==> src/rtl/mem_initiator.sv <==
// Bus master for a single-port synchronous memory: turns write, read and burst-read
// commands into memory pin activity and streams captured read words back out.
module mem_initiator #(
    parameter int DW = 4,
    parameter int AW = 4
) (
    input  logic          clk,
    input  logic          reset,
    input  logic          cmd_valid,
    output logic          cmd_ready,
    input  logic [1:0]    cmd_op,
    input  logic [AW-1:0] cmd_addr,
    input  logic [DW-1:0] cmd_wdata,
    input  logic [AW-1:0] cmd_len,
    output logic          rsp_valid,
    output logic [DW-1:0] rsp_data,
    output logic          done,
    output logic          busy,
    output logic          mem_rw,
    output logic [AW-1:0] mem_addr,
    output logic [DW-1:0] mem_wdata,
    input  logic [DW-1:0] mem_rdata
);

    typedef enum logic [1:0] {IDLE, WRITE, READ, DRAIN} state_t;

    localparam logic [1:0] OP_WRITE = 2'b00;
    localparam logic [1:0] OP_READ  = 2'b01;
    localparam logic [1:0] OP_BURST = 2'b10;

    state_t        state;
    logic [AW-1:0] count;
    logic          vld_p1;

    assign cmd_ready = (state == IDLE) && !reset;
    assign busy      = (state != IDLE);

    always_ff @(posedge clk) begin
        if (reset) begin
            state     <= IDLE;
            count     <= '0;
            vld_p1    <= 1'b0;
            mem_rw    <= 1'b1;
            mem_addr  <= '0;
            mem_wdata <= '0;
            rsp_valid <= 1'b0;
            rsp_data  <= '0;
            done      <= 1'b0;
        end else begin
            done <= 1'b0;

            // Stage p1: an address was on the bus while in READ; the memory samples it now
            // and its registered data is captured on the following edge.
            vld_p1    <= (state == READ);
            rsp_valid <= vld_p1;
            if (vld_p1) begin
                rsp_data <= mem_rdata;
            end

            case (state)
                IDLE: begin
                    if (cmd_valid) begin
                        case (cmd_op)
                            OP_WRITE: begin
                                mem_rw    <= 1'b0;
                                mem_addr  <= cmd_addr;
                                mem_wdata <= cmd_wdata;
                                state     <= WRITE;
                            end
                            OP_READ: begin
                                mem_rw   <= 1'b1;
                                mem_addr <= cmd_addr;
                                count    <= '0;
                                state    <= READ;
                            end
                            OP_BURST: begin
                                mem_rw   <= 1'b1;
                                mem_addr <= cmd_addr;
                                count    <= cmd_len;
                                state    <= READ;
                            end
                            // Reserved op: no memory cycle, just complete via DRAIN.
                            default: state <= DRAIN;
                        endcase
                    end
                end
                WRITE: begin
                    mem_rw <= 1'b1;
                    done   <= 1'b1;
                    state  <= IDLE;
                end
                READ: begin
                    if (count != '0) begin
                        mem_addr <= mem_addr + 1'b1;
                        count    <= count - 1'b1;
                    end else begin
                        state <= DRAIN;
                    end
                end
                DRAIN: begin
                    done  <= 1'b1;
                    state <= IDLE;
                end
                default: state <= IDLE;
            endcase
        end
    end

endmodule

==> config.mk <==
export PLATFORM = ihp-sg13g2
export DESIGN_NAME = mem_initiator
export DESIGN_NICKNAME = d
export VERILOG_FILES = /design/src/rtl/mem_initiator.sv
export SDC_FILE = /design/constraint.sdc
export NUM_CORES = 1
export LEC_CHECK = 0
export BUFFER_PORTS_ARGS = -buffer_cell sg13g2_buf_2
export CAP_MARGIN = 5
export CORE_MARGIN = 20
export CORE_UTILIZATION = 50
export DETAILED_ROUTE_END_ITERATION = 8
export GPL_ROUTABILITY_DRIVEN = 0
export PLACE_DENSITY = 0.78
export SLEW_MARGIN = 30
export SYNTH_ARGS = -nofsm -noshare
export SYNTH_HDL_FRONTEND = slang
export SYNTH_SLANG_ARGS = --single-unit
==> constraint.sdc <==
create_clock -name clk -period 1.2 [get_ports clk]
set_input_delay 0.18 -clock clk [delete_from_list [all_inputs] [get_ports clk]]
set_output_delay 0.18 -clock clk [all_outputs]
set_load 0.01 [all_outputs]
==> results of run 1 <==
-- where the power goes --
part	switching [mW]	internal, mW
Sequential	0.0379	1.05
Clock	0.157	0.0885
Combinational	0.138	0.130
Total	0.334	1.27
-- per-stage QoR --
| step | cells | power [mW] | hold slack (ns) | worst slack [ns] | utilization |
|---|---|---|---|---|---|
| 6_report | 195 | 1.604 | 0.1529 | 0.1179 | 0.6842 |
| 5_1_grt | 195 | 1.674 | 0.1331 | 0.006961 | 0.6842 |
| 4_1_cts | 195 | 1.608 | 0.1425 | 0.1432 | 0.6842 |
| 3_5_place_dp | 188 | 1.374 | 0.2969 | 0.1373 | 0.6698 |
| 3_3_place_gp | 188 | 1.365 | 0.2917 | 0.1783 | 0.6698 |
| 2_1_floorplan | 148 | 1.278 | 0.2387 | 0.2367 | - |
-- layout make-up --
class                   instances  share of cell area
tie cells                      22             0.05999
flip-flops and latches         22              0.4049
inverters                       5             0.01022
multi-input cells              94              0.3551
repair buffers                 45              0.1486
clock inverters                 2            0.004090
clock buffers                   5             0.01704
-- worst max path at each step --
| stage | from | endpoint | slack [ns] | cells past startpoint |
|---|---|---|---|---|
| 4_1_cts | count[0]$_SDFFE_PP0P_ | count[0]$_SDFFE_PP0P_ | 0.14 | 4 |
| 2_1_floorplan | state[0]$_SDFFE_PP0P_ | count[0]$_SDFFE_PP0P_ | 0.24 | 4 |
| 3_5_place_dp | cmd_op[0] | count[0]$_SDFFE_PP0P_ | 0.14 | 6 |
| 5_1_grt | state[1]$_SDFFE_PP0P_ | mem_addr[3]$_SDFFE_PP0P_ | 0.007 | 6 |
| 3_3_place_gp | cmd_op[0] | count[0]$_SDFFE_PP0P_ | 0.18 | 6 |
| 6_report | count[0]$_SDFFE_PP0P_ | count[2]$_SDFFE_PP0P_ | 0.12 | 4 |
-- state kept, by name, indices dropped and copies added (netlist names) --
register	flops
count	4
done	1
mem_addr	4
mem_rw	1
mem_wdata	4
rsp_data	4
rsp_valid	1
state	2
vld_p1	1
-- cell usage in the layout (no fill, tap or decap) --
cell	count
buf_2	43
nor2b_1	13
tiehi	22
nor4_2	1
nand2b_2	1
mux2_1	5
nand2b_1	7
and2_1	2
nand4_1	2
inv_1	7
dfrbpq_1	22
nand3b_1	1
or4_1	2
a21o_1	1
a221oi_1	3
a21oi_1	10
nor2_1	10
or2_1	1
nor2_2	1
xor2_1	1
nand2_1	7
xnor2_1	2
buf_1	7
a22oi_1	2
nor3_1	7
o21ai_1	10
nand3_1	5
-- worst max-delay path, cell delays in order, from the launching register on --
cell	delay (ns)
dfrbpq_1	0.25
nor4_2	0.25
o21ai_1	0.22
nor2b_1	0.12
nor3_1	0.11
-- per-layer routing --
layer	vias up	track usage	part of all wire
Metal1	569	-	-
Metal5	-	0	0
Metal3	13	0.08636	0.43
Metal2	452	0.1473	0.56
Metal4	0	0	0.014
-- synthesized netlist by cell type --
cell and instances:
o21ai_1 10, or2_1 1, or4_1 2, buf_1 3, xnor2_1 2, tiehi 1, nor3_1 7, nand2b_1 7
buf_2 1, nor2_2 1, a21o_1 1, nor2_1 10, a221oi_1 3, nand2_1 7, nand4_1 2, dfrbpq_1 22
a22oi_1 2, and2_1 2, a21oi_1 10, nand3_1 5, inv_1 5, nand3b_1 1, mux2_1 5, xor2_1 1
nor4_2 1, nand2b_2 1, buf_4 1, nor2b_1 13
-- cell families (layout without fill, tap and decap cells) --
group	after synthesis	in the layout	share of synthesized area
AOI/OAI and AO/OA	26	26	0.1234
xor gates and xnor gates	3	3	0.02071
buffers and inverters	10	57	0.03451
DFF	22	22	0.5125
muxes	5	5	0.04314
other	1	22	0.003451
and+or+nand+nor	60	60	0.2623
==> out/metrics.cfg, run 1 <==
[timing]
drv_fanout = 0
tightest_slew_ns = 0.2863
maxSlewHeadroom = 0.8858
skew_ns = 0.01494
setup_viol = 0
fmaxAchievable_ghz = 0.9241
period_share = 0.9018
layout_min_cycle_time_ns = 1.082
rsz0062_at_grt = false
finalMaxSlewViolations = 0
tns_ns = 0
hold_violations = 0

[cts]
cts.repair.resized = 0
clockBufferDepth = 2
cts_hold_buf = 0
cts-htree-levels = 2
clk_latency_ns = 0.20
cts_buffers = 5
path_clk_slew_ns = 0.07
clock_sinks = 22
cts_tree = done
cts-root-buf = buf_2
post_cts.repair.setup_buffers = 0

[power_and_ir_drop]
p_leak_nw = 89.38
ir_drop_v = 0.003168
cellPowerDensity_mw_per_mm2 = 602.7

[setup_path]
r2r-end = count[2]$_SDFFE_PP0P_
critPathKind = reg -> reg
crit_required_ns = 1.27
cp.arrival_ns = 1.15
ff2ff_path_depth = 4
crit_path_max_fanout = 6
r2r_slack_ns = 0.12
cp-end-kind = register
cp-start-kind = register
r2r-start = count[0]$_SDFFE_PP0P_

[floorplanning]
die_x_um = 104.9
initial_core_util = 0.5406
num_rows = 16
top_level_ports = 38
die-area_sq_mm = 0.01099
die_height_um = 104.9
coreArea_sq_mm = 0.003890
taps = 0

[detailed_routing]
wl_metal3_um = 1741
num_vias = 1034
routed_via_density = 5.303
dr.pass1.iters = 4
wl_metal2_um = 2249
wirelength_um = 4048
wl_per_cell_um = 20.76
drtIter0Drc = 90
ant_nets = 0
routed-wl-metal4_um = 57
drc = 0

[min_path]
hp-start = reset
hold_path_end = count[0]$_SDFFE_PP0P_
whs_path_depth = 2
hp-class = in -> reg

[layout]
diodes = 0
multi_input_area_sq_um = 945.3
final_area_sq_mm = 0.002662
fillers = 199
syn_to_final_growth_pct = 26.57
seqCellArea_sq_mm = 0.001078
fin_nets = 216
drive_gt1_frac = 0.2359

[global_routing]
grt_pass1_vias = 1135
grt_max_degree = 9
grt.total_usage = 0.05636
grt_first_pass_wirelength_um = 6739
antenna_found_initial = 0
grt.overflow.total = 0

[logic_synthesis]
ys_types = 28
synthTopCellsByArea = dfrbpq_1 (51%), nor2b_1 (5.6%), a21oi_1 (4.3%)
ys_seq_area_frac = 0.5125
synth_warnings = 1
avgSynthCellArea_sq_um = 16.56
syn_area_sq_mm = 0.002103
yosysTopAreaCell = dfrbpq_1
synth_top_area_frac = 0.5125
syn-instance-count = 127
ys_ff_latch = 22

[run]
maxCapViolCount = 0

[place]
hpwlAfterDp_um = 3323
place_area_sq_mm = 0.002605
io_buffers = 37

[status]
run_status = finished clean

(Power assumes the default switching activity.)
==> run 2: changes to the inputs <==
Settings changed: CORE_UTILIZATION 50 to 52, PLACE_DENSITY 0.78 to 0.81.
==> out/metrics.cfg, run 2 (synthesis results as in run 1) <==
[timing]
hold_violations = 0  ; unchanged
setup_viol = 0  ; unchanged
tns_ns = 0  ; unchanged
drv_fanout = 0  ; unchanged
layout_min_cycle_time_ns = 1.081  ; -0.0008410 ns
skew_ns = 0.01061  ; -0.004326 ns
rsz0062_at_grt = false
maxSlewHeadroom = 0.8877  ; +0.001853
period_share = 0.9011  ; about the same
finalMaxSlewViolations = 0  ; unchanged
tightest_slew_ns = 0.2816  ; -0.004648 ns
fmaxAchievable_ghz = 0.9248  ; about the same

[layout]
drive_gt1_frac = 0.2308  ; -0.005128
diodes = 0  ; unchanged
layout_commonest_cell = buf_2
fillers = 202  ; +1.5%
post-route-util = 0.6941  ; +0.009894
fin_nets = 216  ; unchanged
syn_to_final_growth_pct = 26.49  ; about the same
final_cell_mix = buf_2 (42), dfrbpq_1 (22), tiehi (22)

[min_path]
hp-class = in -> reg
hp-start = cmd_len[0]
hold_path_end = count[0]$_SDFFE_PP0P_
whs_path_depth = 3  ; +1

[power_and_ir_drop]
ir_drop_v = 0.002257  ; -29%
p_leak_nw = 82.97  ; -7.2%
cellPowerDensity_mw_per_mm2 = 606.2  ; +0.57%

[run]
maxCapViolCount = 0  ; unchanged

[floorplanning]
initial_core_util = 0.5488  ; +0.008191
taps = 0  ; unchanged
top_level_ports = 38  ; unchanged
die-area_sq_mm = 0.01073  ; -2.4%
die_height_um = 103.6  ; -1.2%
die_x_um = 103.6  ; -1.2%
num_rows = 16  ; unchanged
coreArea_sq_mm = 0.003832  ; -1.5%

[cts]
clk_latency_ns = 0.20  ; about the same
cts-root-buf = buf_2
cts_tree = done
cts-htree-levels = 2  ; unchanged
clockBufferDepth = 2  ; unchanged
post_cts.repair.setup_buffers = 0  ; unchanged
path_clk_slew_ns = 0.07  ; about the same
clock_sinks = 22  ; unchanged
cts_buffers = 5  ; unchanged
cts.repair.resized = 0  ; unchanged
cts_hold_buf = 0  ; unchanged

[setup_path]
cp-end-kind = register
r2r-start = count[0]$_SDFFE_PP0P_
r2r_slack_ns = 0.12  ; about the same
critPathKind = reg -> reg
crit_required_ns = 1.29  ; +0.02 ns
cp.arrival_ns = 1.17  ; +0.02 ns
crit_path_max_fanout = 6  ; unchanged
r2r-end = count[0]$_SDFFE_PP0P_
ff2ff_path_depth = 4  ; unchanged
cp-start-kind = register

[place]
hpwlAfterDp_um = 3585  ; +7.9%
io_buffers = 37  ; unchanged

[global_routing]
grt_first_pass_wirelength_um = 6912  ; +2.6%
grt_pass1_vias = 1051  ; -7.4%
grt_max_degree = 9  ; unchanged
antenna_found_initial = 0  ; unchanged
grt.overflow.total = 0  ; unchanged
grt.total_usage = 0.05986  ; +0.003494

[detailed_routing]
routed_via_density = 5.467  ; +3.1%
drtIter0Drc = 88  ; -2.2%
num_vias = 1066  ; +3.1%
ant_nets = 0  ; unchanged
drc = 0  ; unchanged
wl_per_cell_um = 22.74  ; +9.5%
wirelength_um = 4434  ; +9.5%
dr.pass1.iters = 4  ; unchanged

[status]
run_status = finished clean

-- run 2: cell types whose count changed in the layout (fill, tap and decap cells not counted) --
cell	delta
buf_2	-1
buf_1	+1
-- run 2: report_power, final --
| part | internal [mW] | switching, mW | total [mW] |
|---|---|---|---|
| combinational | 0.130 | 0.144 | 0.274 |
| clock | 0.0885 | 0.160 | 0.249 |
| sequential | 1.05 | 0.0383 | 1.09 |
-- run 2: final cells by class --
| class | instances | area, sq um | area share |
|---|---|---|---|
| Clock inverter | 2 | 10.89 | 0.004093 |
| Timing Repair Buffer | 45 | 393.7 | 0.1480 |
| Clock buffer | 5 | 45.36 | 0.01705 |
| Multi-Input combinational cell | 94 | 945.3 | 0.3554 |
| Inverter | 5 | 27.22 | 0.01023 |
| Tie cell | 22 | 159.7 | 0.06003 |
| Sequential cell | 22 | 1078 | 0.4052 |
-- run 2: routing by layer --
| layer | wire (um) | vias up | GRT usage |
|---|---|---|---|
| Metal1 | - | 567 | - |
| Metal2 | 2558 | 464 | 0.1745 |
| Metal3 | 1683 | 35 | 0.07838 |
| Metal4 | 192 | 0 | 0 |
| Metal5 | 0 | - | 0 |
-- run 2: how the worst max path moves through the flow --
| stage | from | end | slack [ns] | cells after the start |
|---|---|---|---|---|
| 2_1_floorplan | state[0]$_SDFFE_PP0P_ | count[0]$_SDFFE_PP0P_ | 0.24 | 4 |
| 3_3_place_gp | cmd_op[0] | count[0]$_SDFFE_PP0P_ | 0.17 | 6 |
| 3_5_place_dp | cmd_op[1] | count[0]$_SDFFE_PP0P_ | 0.13 | 6 |
| 4_1_cts | state[1]$_SDFFE_PP0P_ | mem_wdata[3]$_SDFFE_PP0P_ | 0.11 | 4 |
| 5_1_grt | count[0]$_SDFFE_PP0P_ | count[0]$_SDFFE_PP0P_ | 0.04 | 4 |
| 6_report | count[0]$_SDFFE_PP0P_ | count[0]$_SDFFE_PP0P_ | 0.12 | 4 |
-- run 2: critical path: stages, from the launching register on --
cell and delay, ns:
dfrbpq_1 0.25, nor4_2 0.26, o21ai_1 0.22, mux2_1 0.17, a21oi_1 0.06
-- run 2: metrics by stage --
step | area, sq um | hold slack, ns | worst slack [ns] | std cells | total power, mW
after global placement | 2604 | 0.2924 | 0.1716 | 188 | 1.363
final | 2660 | 0.1476 | 0.1187 | 195 | 1.612
after global routing | 2660 | 0.1304 | 0.03868 | 195 | 1.673
after detailed placement | 2604 | 0.3020 | 0.1251 | 188 | 1.378
after CTS | 2660 | 0.1420 | 0.1094 | 195 | 1.614
after floorplan | 2255 | 0.2387 | 0.2367 | 148 | 1.278
==> run 3: changes to the inputs <==
Settings changed: SETUP_SLACK_MARGIN from default to 0.02.
Clock period 1.2 ns to 1 ns, I/O delays scaled along.
==> out/metrics.cfg, run 3 (synthesis results as in run 1) <==
[detailed_routing]
num_vias = 1114  ; +4.5%
wl_per_cell_um = 20.79  ; -8.6%
dr.pass1.iters = 4  ; unchanged
drtIter0Drc = 132  ; +50%
routed_via_density = 5.206  ; -4.8%
wirelength_um = 4448  ; +0.32%
drc = 0  ; unchanged
ant_nets = 0  ; unchanged

[timing]
fmaxAchievable_ghz = 1.018  ; +10%
tightest_slew_ns = 0.2259  ; -0.05571 ns
layout_min_cycle_time_ns = 0.9823  ; -0.09898 ns
worst_hold_slack_ns = 0.1237  ; -0.02390 ns
maxSlewHeadroom = 0.9099  ; +0.02222
drv_fanout = 0  ; unchanged
rsz0062_at_grt = true
skew_ns = 0.009466  ; -0.001144 ns
setup_viol = 0  ; unchanged
finalWorstSetupSlack_ns = 0.01772  ; -0.1010 ns
period_share = 0.9823  ; +0.08123
finalMaxSlewViolations = 0  ; unchanged
hold_violations = 0  ; unchanged

[global_routing]
grt_max_degree = 9  ; unchanged
grt_pass1_vias = 1116  ; +6.2%
grt.overflow.total = 0  ; unchanged
grt_first_pass_wirelength_um = 6904  ; -0.12%
grt.total_usage = 0.05869  ; -0.001172
antenna_found_initial = 0  ; unchanged

[place]
place_area_sq_mm = 0.002685  ; +3.1%
hpwlAfterDp_um = 3484  ; -2.8%
place_ws_ns = -0.01889  ; -0.1440 ns
io_buffers = 37  ; unchanged
placedCellCount = 199  ; +5.9%

[power_and_ir_drop]
ir_drop_v = 0.003359  ; +49%
p_leak_nw = 78.24  ; -5.7%
pwr-share-seq = 0.656  ; -0.020
fin_total_pwr_mw = 1.993  ; +24%
switching_power_mw = 0.4211  ; +23%
combPwrFrac = 0.201  ; +0.031
clkPwrFrac = 0.143  ; -0.011
p_sw_frac = 0.2113  ; -0.001148
p_int_mw = 1.572  ; +24%
cellPowerDensity_mw_per_mm2 = 697.8  ; +15%

[setup_path]
cp.depth = 6  ; +2
path_cells = nor2_2, nand3b_1, o21ai_1, buf_1, nor2b_2, nor3_2
cp-start-kind = register
crit_required_ns = 1.08  ; -0.21 ns
cp-end-kind = register
crit_slowest_cell = dfrbpq_2
critPathKind = reg -> reg
max_stage_delay_ns = 0.22  ; -0.04 ns
crit_path_end = count[2]$_SDFFE_PP0P_
critPathBufInv = 1  ; +1
ff2ff_path_depth = 6  ; +2
crit_start = state[1]$_SDFFE_PP0P_
critical_path.top_delay_family = simple AND/OR/NAND/NOR gates
r2r_slack_ns = 0.02  ; -0.10 ns
cp.arrival_ns = 1.07  ; -0.10 ns
crit_path_max_fanout = 5  ; -1
r2r-end = count[2]$_SDFFE_PP0P_
r2r-start = state[1]$_SDFFE_PP0P_

[layout]
layout_commonest_cell = buf_2
syn_to_final_growth_pct = 35.81
final_cell_mix = buf_2 (46), buf_1 (23), tiehi (22)
final_area_sq_mm = 0.002856  ; +7.4%
diodes = 0  ; unchanged
drive_gt1_frac = 0.2944  ; +0.06362
finalNonFillerCells = 214  ; +9.7%
fin_nets = 235  ; +8.8%

[cts]
cts_tree = done
clock_sinks = 22  ; unchanged
clockBufferDepth = 2  ; unchanged
path_clk_slew_ns = 0.07  ; about the same
clk_latency_ns = 0.19  ; about the same
cts-root-buf = buf_2
cts-htree-levels = 2  ; unchanged
cts_buffers = 5  ; unchanged

[run]
maxCapViolCount = 0  ; unchanged

[min_path]
hp-class = in -> reg
whs_path_depth = 3  ; unchanged

[floorplanning]
die-area_sq_mm = 0.01073  ; unchanged
top_level_ports = 38  ; unchanged
num_rows = 16  ; unchanged
initial_core_util = 0.5488  ; unchanged
die_x_um = 103.6  ; unchanged
taps = 0  ; unchanged
coreArea_sq_mm = 0.003832  ; unchanged
die_height_um = 103.6  ; unchanged

[status]
run_status = finished clean

-- run 3: cell count changes in the layout (fill, tap and decap cells not counted), sizes merged --
| cell | previous run | this run |
|---|---|---|
| buf | 50 | 69 |
-- run 3: final cells by class --
class | count | area [sq um]
multi-input combinational | 94 | 987.0
tie | 22 | 159.7
sequential | 22 | 1087
inverter | 5 | 27.22
timing repair buffer | 64 | 538.9
clock buffer | 5 | 45.36
clock inverter | 2 | 10.89
fill | 178 | 976.1
-- run 3: power by group through the flow --
stage	combinational, mW	sequential, mW	clock [mW]
after floorplan	0.205	1.33	0
after global placement	0.334	1.32	0
after detailed placement	0.345	1.32	0
after CTS	0.349	1.30	0.300
after global routing	0.442	1.31	0.328
final	0.401	1.31	0.284
-- run 3: layer usage --
metal / routed length (um) / GRT usage
Metal5: 0 / 0
Metal4: 107 / 0.0009162
Metal3: 1706 / 0.08209
Metal2: 2634 / 0.1631
-- run 3: worst min path at each step --
| stage | startpoint | endpoint |
|---|---|---|
| final | mem_rdata[3] | rsp_data[3]$_SDFFE_PP0P_ |
| after global routing | mem_rdata[2] | rsp_data[2]$_SDFFE_PP0P_ |
| after CTS | mem_rdata[3] | rsp_data[3]$_SDFFE_PP0P_ |
| after detailed placement | rsp_data[3]$_SDFFE_PP0P_ | rsp_data[3]$_SDFFE_PP0P_ |
| after global placement | rsp_data[0]$_SDFFE_PP0P_ | rsp_data[0]$_SDFFE_PP0P_ |
| after floorplan | reset | count[1]$_SDFFE_PP0P_ |
-- run 3: repair_timing --
| action | in CTS | in global routing |
|---|---|---|
| hold buffers | 0 | 0 |
| gates resized for setup | 3 | 14 |
| pin swaps | 0 | 12 |
| gates cloned | 0 | 0 |
| setup endpoints to repair | 4 | 10 |
| setup buffers | 0 | 8 |
| hold endpoints to repair | 0 | 0 |
-- run 3: metrics by stage --
step / utilization / setup TNS, ns
4_1_cts: 0.7169 / 0
3_5_place_dp: 0.7008 / -0.01889
6_report: 0.7453 / 0
2_1_floorplan: - / 0
5_1_grt: 0.7453 / -0.3802
3_3_place_gp: 0.7008 / 0
-- run 3: worst register-to-register path, stage by stage, from the launching register on --
cell and delay (ns):
dfrbpq_2 0.22, nor2_2 0.09, nand3b_1 0.13, o21ai_1 0.13, buf_1 0.13, nor2b_2 0.13
nor3_2 0.05
